`config.mk`:
```
export PLATFORM = ihp-sg13g2
export DESIGN_NAME = scan_chain_ctrl_flat
export DESIGN_NICKNAME = d
export VERILOG_FILES = /design/src/rtl/scan_chain_ctrl_if.sv /design/src/rtl/scan_chain_ctrl.sv /design/src/flat_wrapper.sv
export SDC_FILE = /design/constraint.sdc
export NUM_CORES = 1
export LEC_CHECK = 0
export BUFFER_PORTS_ARGS = -buffer_cell sg13g2_buf_1
export CAP_MARGIN = 20
export CELL_PAD_IN_SITES_DETAIL_PLACEMENT = 0
export CELL_PAD_IN_SITES_GLOBAL_PLACEMENT = 2
export CORE_MARGIN = 35
export CORE_UTILIZATION = 36
export CTS_BUF_LIST = sg13g2_buf_8 sg13g2_buf_16
export DETAILED_ROUTE_END_ITERATION = 12
export GPL_TIMING_DRIVEN = 0
export HOLD_SLACK_MARGIN = 0.03
export PLACE_DENSITY = 0.85
export SLEW_MARGIN = 20
export SYNTH_ARGS = -nofsm -noshare
export SYNTH_HDL_FRONTEND = slang
export SYNTH_SLANG_ARGS = --single-unit
export TNS_END_PERCENT = 1
```
`constraint.sdc`:
```
create_clock -name clk -period 1.5 [get_ports clk]
set_clock_uncertainty 0.1 [all_clocks]
set_input_delay 0.225 -clock clk [delete_from_list [all_inputs] [get_ports clk]]
set_output_delay 0.225 -clock clk [all_outputs]
set_load 0.02 [all_outputs]
```
`src/rtl/scan_chain_ctrl_if.sv`:
```
// Handshake and data bundle between a scan/config master and scan_chain_ctrl.
// The master drives the sequence controls and serial input; the slave returns chain state.
interface scan_chain_ctrl_if #(
    parameter int WIDTH = 8
);
    logic             start;
    logic             capture_en;
    logic             hold;
    logic [WIDTH-1:0] par_in;
    logic             scan_in;
    logic             scan_out;
    logic [WIDTH-1:0] chain_q;
    logic [WIDTH-1:0] par_out;
    logic             busy;
    logic             done;

    modport master (
        output start, capture_en, hold, par_in, scan_in,
        input  scan_out, chain_q, par_out, busy, done
    );

    modport slave (
        input  start, capture_en, hold, par_in, scan_in,
        output scan_out, chain_q, par_out, busy, done
    );
endinterface

```
`src/rtl/scan_chain_ctrl.sv`:
```
// Scan chain sequencer: optional parallel capture, WIDTH serial shifts (stallable by hold),
// then commit of the chain into a shadow update register.
module scan_chain_ctrl #(
    parameter int WIDTH = 8,
    parameter int CNT_W = $clog2(WIDTH + 1)
) (
    input logic            clk,
    input logic            rst,
    scan_chain_ctrl_if.slave bus
);
    typedef enum logic [2:0] {
        IDLE,
        CAPTURE,
        SHIFT,
        UPDATE,
        DONE
    } state_t;

    localparam logic [CNT_W-1:0] LAST = CNT_W'(WIDTH - 1);

    state_t           state;
    state_t           state_next;
    logic [WIDTH-1:0] chain;
    logic [WIDTH-1:0] shadow;
    logic [CNT_W-1:0] cnt;
    logic             mode;
    logic             shift_now;

    assign shift_now = (state == SHIFT) && !bus.hold;

    always_ff @(posedge clk or posedge rst) begin
        if (rst) begin
            state <= IDLE;
        end else begin
            state <= state_next;
        end
    end

    always_comb begin
        state_next = state;
        case (state)
            IDLE: begin
                if (bus.start) begin
                    state_next = bus.capture_en ? CAPTURE : SHIFT;
                end
            end
            CAPTURE: state_next = SHIFT;
            SHIFT: begin
                if (shift_now && (cnt == LAST)) begin
                    state_next = UPDATE;
                end
            end
            UPDATE:  state_next = DONE;
            DONE:    state_next = IDLE;
            default: state_next = IDLE;
        endcase
    end

    always_ff @(posedge clk or posedge rst) begin
        if (rst) begin
            chain  <= '0;
            shadow <= '0;
            cnt    <= '0;
            mode   <= 1'b0;
        end else begin
            if ((state == IDLE) && bus.start) begin
                cnt  <= '0;
                mode <= bus.capture_en;
            end
            if ((state == CAPTURE) && mode) begin
                chain <= bus.par_in;
            end
            // Counter wraps to zero on the final shift so it never reaches WIDTH.
            if (shift_now) begin
                chain <= {bus.scan_in, chain[WIDTH-1:1]};
                cnt   <= (cnt == LAST) ? '0 : cnt + 1'b1;
            end
            if (state == UPDATE) begin
                shadow <= chain;
            end
        end
    end

    assign bus.scan_out = chain[0];
    assign bus.chain_q  = chain;
    assign bus.par_out  = shadow;
    assign bus.busy     = (state != IDLE);
    assign bus.done     = (state == DONE);
endmodule

```
`src/flat_wrapper.sv`:
```
// flat-port wrapper written by rule: the top's interface ports become plain ports
module scan_chain_ctrl_flat 
#(
    parameter int WIDTH = 8,
    parameter int CNT_W = $clog2(WIDTH + 1)
)
  (clk, rst, bus_start, bus_capture_en, bus_hold, bus_par_in, bus_scan_in, bus_scan_out, bus_chain_q, bus_par_out, bus_busy, bus_done);
  scan_chain_ctrl_if #(.WIDTH(WIDTH)) bus_i ();
  input logic clk;
  input logic rst;
  input wire logic [$bits(bus_i.start)-1:0] bus_start;
  input wire logic [$bits(bus_i.capture_en)-1:0] bus_capture_en;
  input wire logic [$bits(bus_i.hold)-1:0] bus_hold;
  input wire logic [$bits(bus_i.par_in)-1:0] bus_par_in;
  input wire logic [$bits(bus_i.scan_in)-1:0] bus_scan_in;
  output wire logic [$bits(bus_i.scan_out)-1:0] bus_scan_out;
  output wire logic [$bits(bus_i.chain_q)-1:0] bus_chain_q;
  output wire logic [$bits(bus_i.par_out)-1:0] bus_par_out;
  output wire logic [$bits(bus_i.busy)-1:0] bus_busy;
  output wire logic [$bits(bus_i.done)-1:0] bus_done;
  assign bus_i.start = bus_start;
  assign bus_i.capture_en = bus_capture_en;
  assign bus_i.hold = bus_hold;
  assign bus_i.par_in = bus_par_in;
  assign bus_i.scan_in = bus_scan_in;
  assign bus_scan_out = bus_i.scan_out;
  assign bus_chain_q = bus_i.chain_q;
  assign bus_par_out = bus_i.par_out;
  assign bus_busy = bus_i.busy;
  assign bus_done = bus_i.done;
  scan_chain_ctrl #(.WIDTH(WIDTH), .CNT_W(CNT_W)) u_core (.clk(clk), .rst(rst), .bus(bus_i));
endmodule
```
Yosys cells after proc, flatten, opt, wreduce, memory -nomap -nowiden
Index checks and enable logic that the tools add are counted.
{"block": "op_classes", "reduce_logical": 10, "n_mux": 9, "add_sub_neg": 1, "n_eq_ne": 7}
{"cell": "two-way mux 8 bit", "count": 2}
{"cell": "two-way mux 4 bit", "count": 3}
{"cell": "one-hot mux 3 bit (4 select lines)", "count": 1}
{"cell": "== test 3 x 2 -> 1 bit (second input constant)", "count": 2}
{"cell": "two-way mux 3 bit", "count": 2}
{"cell": "adder 4 x 1 -> 4 bit (second input constant)", "count": 1}
{"cell": "== test 4 x 3 -> 1 bit (second input constant)", "count": 1}
{"cell": "logical AND 1 bit", "count": 4}
{"cell": "!= test 2 bit (second input constant)", "count": 2}
{"cell": "nonzero test 2 bit", "count": 2}
{"cell": "== test 3 x 1 -> 1 bit (second input constant)", "count": 1}
{"cell": "== test 3 bit (second input constant)", "count": 1}
{"cell": "logical NOT 3 bit", "count": 1}
{"cell": "nonzero test 3 bit", "count": 1}
{"cell": "two-way mux 2 bit", "count": 1}
{"cell": "AND reduction 2 bit", "count": 1}
{"cell": "logical NOT 1 bit", "count": 1}
{"block": "word_totals", "input_bits": 14, "elab_cells": 32, "regBits": 24, "output_inout_bits": 19}

Depth between registers and ports, before layout
Gate-level depths: netlist of the first run.
{"block": "logic_depth", "word_depth": 5, "depth_mapped": 5, "depth_no_buf": 4}

Worst setup path after synthesis of the first run
No wires, ideal clock.
{"block": "synth_path", "kind": "register to register", "from": "reg u_core.state[1]", "to": "reg u_core.chain[6] (netlist: u_core.bus.chain_q[6])", "path_slack_ps": 472, "n_path_buf": 1, "period_less_slack_ps": 1028, "stages_incl_launch_ff": 6, "required_ps": 1278, "t_arrival_ps": 806, "setup_ps": 122, "path_cell_list": "dfrbpq_1 > nor2b_2 > and2_1 > buf_2 > mux2_1 > mux2_1"}
{"block": "synth_between", "elab_chain_len": 3, "word_cells_on_any_way": 6, "cone_classes": "2 x eq/ne; 1 x mux; 3 x reduce/logical"}
{"element": "start: declaration", "line_no": "scan_chain_ctrl.sv:21", "source": "state_t state;"}
{"element": "start signal: assignment", "line_no": "scan_chain_ctrl.sv:35", "source": "state <= state_next;"}
{"element": "== test 3 x 2 -> 1 bit / == test 3 x 1 -> 1 bit (equally long branches)", "line_no": "scan_chain_ctrl.sv:29, scan_chain_ctrl.sv:70"}
{"element": "logical AND 1 bit (on tied branches)", "line_no": "scan_chain_ctrl.sv:29, scan_chain_ctrl.sv:70"}
{"element": "two-way mux 8 bit / nonzero test 2 bit (equally long branches)"}
{"element": "end signal: assignment", "line_no": "scan_chain_ctrl.sv:71", "source": "chain <= bus.par_in;"}
{"element": "end signal: assignment", "line_no": "scan_chain_ctrl.sv:75", "source": "chain <= {bus.scan_in, chain[WIDTH-1:1]};"}
{"element": "end: declaration", "line_no": "scan_chain_ctrl.sv:23", "source": "logic [WIDTH-1:0] chain;"}
Several ways; a longest one is shown, not always the timed one.
A chain may end at the register's enable or synchronous reset.

Final worst setup path of the first run
{"block": "layout_path", "from": "reg u_core.state[0]", "to": "reg u_core.shadow[4] (netlist: u_core.bus.par_out[4])"}
{"block": "layout_between", "elab_chain_len": 1}
{"element": "== test 3 x 2 -> 1 bit", "line_no": "scan_chain_ctrl.sv:78", "source": "if (state == UPDATE) begin"}
{"element": "end signal: assignment", "line_no": "scan_chain_ctrl.sv:79", "source": "shadow <= chain;"}
{"element": "end: declaration", "line_no": "scan_chain_ctrl.sv:24", "source": "logic [WIDTH-1:0] shadow;"}
No other way between the ends.

==> impl_metrics.toml, run 1 <==
[routing]
wl_per_cell_um = 31.3
routed_via_density = 5.73
route.detailed.drc = 0
drtIter0Drc = 22
antenna_left = 0
wl_mm = 4.09
dr.pass1.iters = 4
vias = 750

[critical_path]
r2r_start = "u_core.state[0]"
cpPeakStageDelay_ns = 0.25
critPathKind = "register to register"
path_cells = "and2_1, and2_1, buf_2, buf_1, mux2_1"
cpMaxStageDelayCell = "dfrbpq_1"
cp-end-kind = "register"
start_kind = "register"
required_ns = 1.42
cp_common_cell = "and2_1"
critPathMaxFanout = 8
worstPathArrival_ns = 1.11
worstSetupStartpoint = "u_core.state[0]"

[die]
fp.dieArea_um2 = 20900
dieHeight_um = 144
core_area_um2 = 5060
n_tap_cell = 0
start_util_pct = 39.5
row_count = 18
io-pin-count = 33
die_w_um = 144

[layout]
design_area_um2 = 2390
nets = 147
area_growth_pct = 19.7
post-route-util_pct = 47.2
drive_gt1_share_pct = 8.40
n_antenna_cell = 0

[grt]
grt_pass1_vias = 896
grt_max_degree = 9
grt_usage_pct = 2.74
grt_remaining_overflow = 0
grt_pass1_wl_mm = 6.27
antenna_found_initial = 0

[synth]
synth_xor_area_share_pct = 0
synth_nets = 102
synth_comb_area_leader = "multiplexers"
yosysWarnings = 1
syn_area_per_cell_um2 = 22.7
muxShareOfSynthArea_pct = 22.7
syn_area_um2 = 2000
synth-compound-area-share_pct = 4.63
ys_ff_latch = 24
netlist_instances = 88
ys_seq_area_share_pct = 58.9
synthSimpleGateAreaFrac_pct = 11.3
synth.distinct_cells = 20

[sta]
finalSetupViolCount = 0
tns_ns = 0
worst_pin_slew_ns = 0.242
relSlewSlack_pct = 90.3
slew_violations = 0
finalCritPeriodShare_pct = 79.3
fin_hold_ws_ns = 0.178
drv_fanout = 0
fmax_mhz = 840
hold_violations = 0
rsz0062_at_grt = "false"
min_period_ns = 1.19

[cts]
numCtsBuffers = 5
insertion_delay_ns = 0.14
clkTransAtPathRegs_ns = 0.03
cts_root_buf = "buf_8"
postCtsHoldBufs = 0
cts_tree = "built"
h-tree-depth = 2
cts_setup_buffers = 0
cts_resized = 0
clock-sinks = 24
clockBufferDepth = 2

[power_and_ir_drop]
p_leak_nw = 181
irDropWorstVdd_uv = 7670
power_density_nw_per_um2 = 1040
total_power_w = 0.00250

[placement]
place.gp.congestion = 0.499
portBuffers = 32
post_dp_cell_area_um2 = 2270
dpl.hpwl_mm = 3.38

[hold_path]
hp-class = "register to register"
min_from = "u_core.cnt[3]"

[outcome]
outcome = "complete, no violations"

[flow_run]
cap_violations = 0
==> critical path, delay by kind of cell (launching register included) <==
family / cells / cell delay (ns)
flip-flops: 1 / 0.25
AND/OR/NAND/NOR: 2 / 0.22
multiplexers: 1 / 0.22
buffers and inverters: 2 / 0.28
==> flip-flops by register name, summed over array words and instances, names as in the netlist <==
| name | count |
|---|---|
| u_core.bus.chain_q | 8 |
| u_core.bus.par_out | 8 |
| u_core.cnt | 4 |
| u_core.mode | 1 |
| u_core.state | 3 |
==> layout by cell type, fill, tap and decap left out <==
cell type	synthesis	layout
nor4_1	1	1
buf_4	1	1
nand3_1	1	1
nor2_2	1	1
nor3_1	5	5
mux2_1	25	25
nand2_2	1	1
and2_1	4	4
nor2b_1	4	4
o21ai_1	4	4
nand2_1	3	3
buf_1	1	39
a21oi_1	2	2
buf_2	2	2
nor2b_2	1	1
nand2b_1	2	2
a21o_1	3	3
nand3b_1	1	1
buf_8	0	5
dfrbpq_1	24	24
inv_1	2	2
==> cell usage after synthesis (all sizes together) <==
cell type  instances  area, µm²
a21o               3       38.1
a21oi              2       18.1
and2               4       36.3
buf                4       39.9
dfrbpq            24       1180
inv                2       10.9
mux2              25        454
nand2              4       32.7
nand2b             2       18.1
nand3              1       9.07
nand3b             1       12.7
nor2               1       10.9
nor2b              5       49.0
nor3               5       45.4
nor4               1       10.9
o21ai              4       36.3
==> layout make-up <==
type	count	area [µm²]
clock buffers	5	118
multi-input cells	58	771
inverters	2	10.9
flip-flops and latches	24	1180
fillers	293	2670
repair buffers	38	276
plain buffers	4	39.9
==> where the power goes <==
| group | total [W] | switching, W | internal (W) |
|---|---|---|---|
| clock network | 0.000399 | 0.000153 | 0.000246 |
| logic | 0.000712 | 0.000358 | 0.000354 |
| registers | 0.00139 | 0.000134 | 0.00125 |
==> layer usage <==
| layer | vias up | track usage, % | wire, µm |
|---|---|---|---|
| Metal1 | 414 | - | - |
| Metal4 | 0 | 0 | 0 |
| Metal5 | - | 0 | 0 |
| Metal2 | 336 | 6.69 | 2330 |
| Metal3 | 0 | 4.51 | 1770 |
==> cell families (layout without fill, tap and decap cells) <==
| group | count (synthesis) | in the layout |
|---|---|---|
| mux | 25 | 25 |
| compound gates | 9 | 9 |
| simple gates | 24 | 24 |
| buf+inv | 6 | 49 |
| flops | 24 | 24 |
==> per-stage QoR <==
step           cells  worst slack, ns
4_1_cts          131            0.290
3_3_place_gp     120            0.320
6_report         131            0.310
5_1_grt          131            0.219
2_1_floorplan     88            0.472
3_5_place_dp     126            0.313
==> final timing paths <==
path | end | slack (ns) | depth (start not counted)
hold / removal | u_core.cnt[3] | 0.18 | 1
hold reg to reg | u_core.cnt[3] | 0.18 | 1
max in group asynchronous | u_core.bus.chain_q[6] | 0.73 | 4
setup reg to reg | u_core.bus.par_out[4] | 0.31 | 5
min in group asynchronous | u_core.bus.par_out[0] | 0.42 | 4
setup / recovery | u_core.bus.par_out[4] | 0.31 | 5
Power figures use the tool's default switching activity.
==> run 2: changes to the inputs <==
Clock period 1.5 ns to 1.2 ns, I/O delays scaled along.
==> impl_metrics.toml, run 2 (synthesis results as in run 1) <==
[critical_path]
critPathMaxFanout = 8
r2r_end = "u_core.bus.chain_q[6]"
cp_common_cell = "mux2_1"
worstPathArrival_ns = 1.05
cpMaxStageDelayCell = "dfrbpq_1"
r2r_slack_ns = 0.08
path_cells = "nor2b_2, and2_1, buf_2, mux2_1, mux2_1"
start_kind = "register"
required_ns = 1.12
r2r_cells = 5
critPathKind = "register to register"
cp-end-kind = "register"
cpPeakStageDelay_ns = 0.25
r2r_start = "u_core.state[1]"

[die]
n_tap_cell = 0
row_count = 18
start_util_pct = 39.5
io-pin-count = 33
core_area_um2 = 5060
dieHeight_um = 144
die_w_um = 144
fp.dieArea_um2 = 20900

[cts]
postCtsHoldBufs = 0
cts_setup_buffers = 0
clockBufferDepth = 2
clkTransAtPathRegs_ns = 0.03
numCtsBuffers = 5
h-tree-depth = 2
clock-sinks = 24
cts_root_buf = "buf_8"
insertion_delay_ns = 0.14
cts_tree = "built"

[sta]
relSlewSlack_pct = 90.3
worst_pin_slew_ns = 0.242
finalSetupViolCount = 0
drv_fanout = 0
fmax_mhz = 893
min_period_ns = 1.12
hold_violations = 0
fin_hold_ws_ns = 0.146
slew_violations = 0
finalCritPeriodShare_pct = 93.4
rsz0062_at_grt = "false"
tns_ns = 0

[power_and_ir_drop]
power_density_nw_per_um2 = 1310
p_leak_nw = 181
irDropWorstVdd_uv = 9590

[grt]
grt_pass1_vias = 896
antenna_found_initial = 0
grt_max_degree = 9
grt_pass1_wl_mm = 6.27
grt_remaining_overflow = 0
grt_usage_pct = 2.74

[placement]
dpl.hpwl_mm = 3.38
place.gp.congestion = 0.499
portBuffers = 32
dp_cells = 126

[layout]
drive_gt1_share_pct = 9.16
layout_commonest_cell = "buf_1"
final-instance-count-excl-fill = 131
nets = 147
n_antenna_cell = 0
layout_common_cells = "38 x buf_1, 25 x mux2_1, 24 x dfrbpq_1"
area_growth_pct = 19.8

[hold_path]
whs_path_depth = 3
min_from = "bus_capture_en"
whs_endpoint = "u_core.state[0]"
hp-class = "input port to register"

[routing]
route.detailed.drc = 0
antenna_left = 0
vias = 747
drtIter0Drc = 23
wl_per_cell_um = 31.2
wl_mm = 4.09
dr.pass1.iters = 4
routed_via_density = 5.70

[outcome]
outcome = "complete, no violations"

[flow_run]
cap_violations = 0
==> run 2: changes by cell type in the layout (fill, tap and decap cells not counted) <==
cell,before,now
buf_1,39,38
buf_2,2,3
==> run 2: metal layers <==
metal	up-vias	wire length [µm]	global-route usage (%)
Metal3	2	1760	4.51
Metal2	332	2330	6.69
Metal4	0	3	0
Metal1	413	-	-
Metal5	-	0	0
==> run 2: through the flow <==
step / area (µm²) / util [%] / power (W) / worst slack, ns
after global placement: 2230 / 44.1 / 0.00264 / 0.0648
final: 2390 / 47.3 / 0.00312 / 0.0798
after floorplan: 2000 / - / 0.00235 / 0.172
after CTS: 2390 / 47.3 / 0.00317 / 0.0789
after detailed placement: 2270 / 44.9 / 0.00267 / 0.0131
after global routing: 2390 / 47.3 / 0.00329 / 0.0117
==> run 2: worst max-delay path, delay by kind of cell, from the launching register on <==
kind                   cells  cell delay [ns]
muxes                      2             0.28
and+or+nand+nor            2             0.27
DFF                        1             0.25
buffers and inverters      1             0.10
==> run 2: power by group <==
part	switching (W)	internal [W]	total (W)
logic	0.000448	0.000444	0.000892
clock network	0.000191	0.000307	0.000499
registers	0.000167	0.00157	0.00173
total	0.000807	0.00232	0.00312
==> run 2: worst max-delay path by stage <==
stage                     from                     to  slack (ns)  cells past startpoint
2_1_floorplan  u_core.state[1]  u_core.bus.chain_q[6]        0.17                      5
3_3_place_gp               rst        u_core.state[1]        0.06                      2
3_5_place_dp   u_core.state[0]  u_core.bus.par_out[4]        0.01                      5
4_1_cts        u_core.state[1]  u_core.bus.chain_q[6]        0.08                      5
5_1_grt        u_core.state[1]  u_core.bus.chain_q[6]        0.01                      5
6_report       u_core.state[1]  u_core.bus.chain_q[6]        0.08                      5
==> run 2: final cells by class <==
cell class                 count  area (µm²)
multi-input combinational     58         771
timing repair buffer          38         278
fill                         294        2670
buffer                         4        39.9
inverter                       2        10.9
sequential                    24        1180
clock buffer                   5         118
==> run 2: what timing repair did <==
item	CTS	global route
endpoints found under the hold margin	0	0
setup endpoints to repair	2	0
resized for setup	1	0
==> run 3: changes to the inputs <==
Settings changed: CORE_UTILIZATION 36 to 32, PLACE_DENSITY 0.85 to 0.8.
Clock period 1.2 ns to 0.9 ns, I/O delays scaled along.
==> impl_metrics.toml, run 3 (synthesis results as in run 1) <==
[cts]
clock-sinks = 24
cts_tree = "built"
h-tree-depth = 2
cts_root_buf = "buf_8"
clockBufferDepth = 2
numCtsBuffers = 5
insertion_delay_ns = 0.14
clkTransAtPathRegs_ns = 0.03

[power_and_ir_drop]
power_density_nw_per_um2 = 1720
total_power_w = 0.00425
p_leak_nw = 231
irDropWorstVdd_uv = 7650

[routing]
wl_mm = 4.07
drtIter0Drc = 21
route.detailed.drc = 0
wl_per_cell_um = 29.5
dr.pass1.iters = 3
routed_via_density = 5.51
antenna_left = 0
vias = 761

[sta]
finalSetupViolCount = 21
finalCritPeriodShare_pct = 112
drv_fanout = 0
hold_violations = 0
slew_violations = 0
worst_pin_slew_ns = 0.234
relSlewSlack_pct = 90.7
rsz0062_at_grt = "true"
fmax_mhz = 988
min_period_ns = 1.01
setup_ws_ns = -0.112

[critical_path]
cpPeakStageDelay_ns = 0.20
cp_num_buf_inv = 2
critPathMaxFanout = 8
required_ns = 0.82
worstPathArrival_ns = 0.93
path_cells = "buf_1, nand3b_1, o21ai_1, and2_1, buf_8, mux2_1"
critPathKind = "register to register"
crit_family = "simple AND/OR/NAND/NOR gates"
start_kind = "register"
cp-end-kind = "register"
cpMaxStageDelayCell = "dfrbpq_2"

[grt]
grt_pass1_vias = 823
grt_max_degree = 9
antenna_found_initial = 0
grt_remaining_overflow = 0
grt_pass1_wl_mm = 6.02
grt_usage_pct = 2.55

[layout]
n_antenna_cell = 0
drive_gt1_share_pct = 14.5
design_area_um2 = 2480
layout_commonest_cell = "buf_1"
nets = 151
final-instance-count-excl-fill = 138
layout_common_cells = "39 x buf_1, 25 x mux2_1, 21 x dfrbpq_1"
area_growth_pct = 24.1

[placement]
dp_worst_setup_slack_ns = -0.245
portBuffers = 32
place.gp.congestion = 0.531
dpl.hpwl_mm = 3.26
post_dp_cell_area_um2 = 2270
dp_cells = 125

[hold_path]
hp-class = "input port to register"

[die]
n_tap_cell = 0
start_util_pct = 33.6
die_w_um = 149
core_area_um2 = 5950
io-pin-count = 33
dieHeight_um = 149
row_count = 20
fp.dieArea_um2 = 22200

[outcome]
violations = "negative setup slack"
outcome = "finished, violations left"

[flow_run]
cap_violations = 0
[run 3: cell type report]
| cell class | count | area [µm²] |
|---|---|---|
| clock buffers | 5 | 118 |
| inverters | 2 | 10.9 |
| plain buffers | 3 | 39.9 |
| multi-input cells | 58 | 777 |
| fillers | 366 | 3470 |
| repair buffers | 43 | 336 |
| clock inverters | 3 | 16.3 |
| flip-flops and latches | 24 | 1180 |
[run 3: through the flow]
step           setup TNS [ns]  util (%)  hold WS [ns]
6_report                -1.42      41.6         0.103
5_1_grt                 -2.36      41.6         0.104
4_1_cts                 -1.46      41.6        0.0929
3_5_place_dp            -3.39      38.1         0.176
3_3_place_gp            -6.33      37.5         0.169
2_1_floorplan          -0.517         -         0.152
[run 3: worst min-delay path, cell delays in order]
cell	delay (ns)
buf_1	0.07
a21oi_1	0.07
nor2b_1	0.03
[run 3: what timing repair did]
action | 4_1_cts | 5_1_grt
gates resized for setup | 10 | 1
setup buffers | 6 | 0
cloned | 0 | 0
setup endpoints to repair | 21 | 22
pin swaps | 6 | 3
hold buffers | 0 | 0
[run 3: path summary, 6_finish.rpt]
kind                       depth (start not counted)  slack (ns)                    end            start
max                                                6       -0.11  u_core.bus.chain_q[2]  u_core.state[1]
min                                                3        0.10        u_core.state[0]   bus_capture_en
max reg2reg                                        6       -0.11  u_core.bus.chain_q[2]  u_core.state[1]
min reg2reg                                        1        0.18          u_core.cnt[3]    u_core.cnt[3]
max in group asynchronous                          4        0.16            u_core.mode              rst
min in group asynchronous                          3        0.24        u_core.state[2]              rst
[run 3: power breakdown]
part	internal (W)	total, W	switching [W]
clock network	0.000420	0.000679	0.000259
logic	0.000645	0.00125	0.000610
registers	0.00209	0.00232	0.000223
[run 3: metal layers]
metal / wire [µm] / global-route usage, %
Metal5: 0 / 0
Metal4: 12 / 0
Metal2: 2040 / 5.60
Metal3: 2020 / 4.68
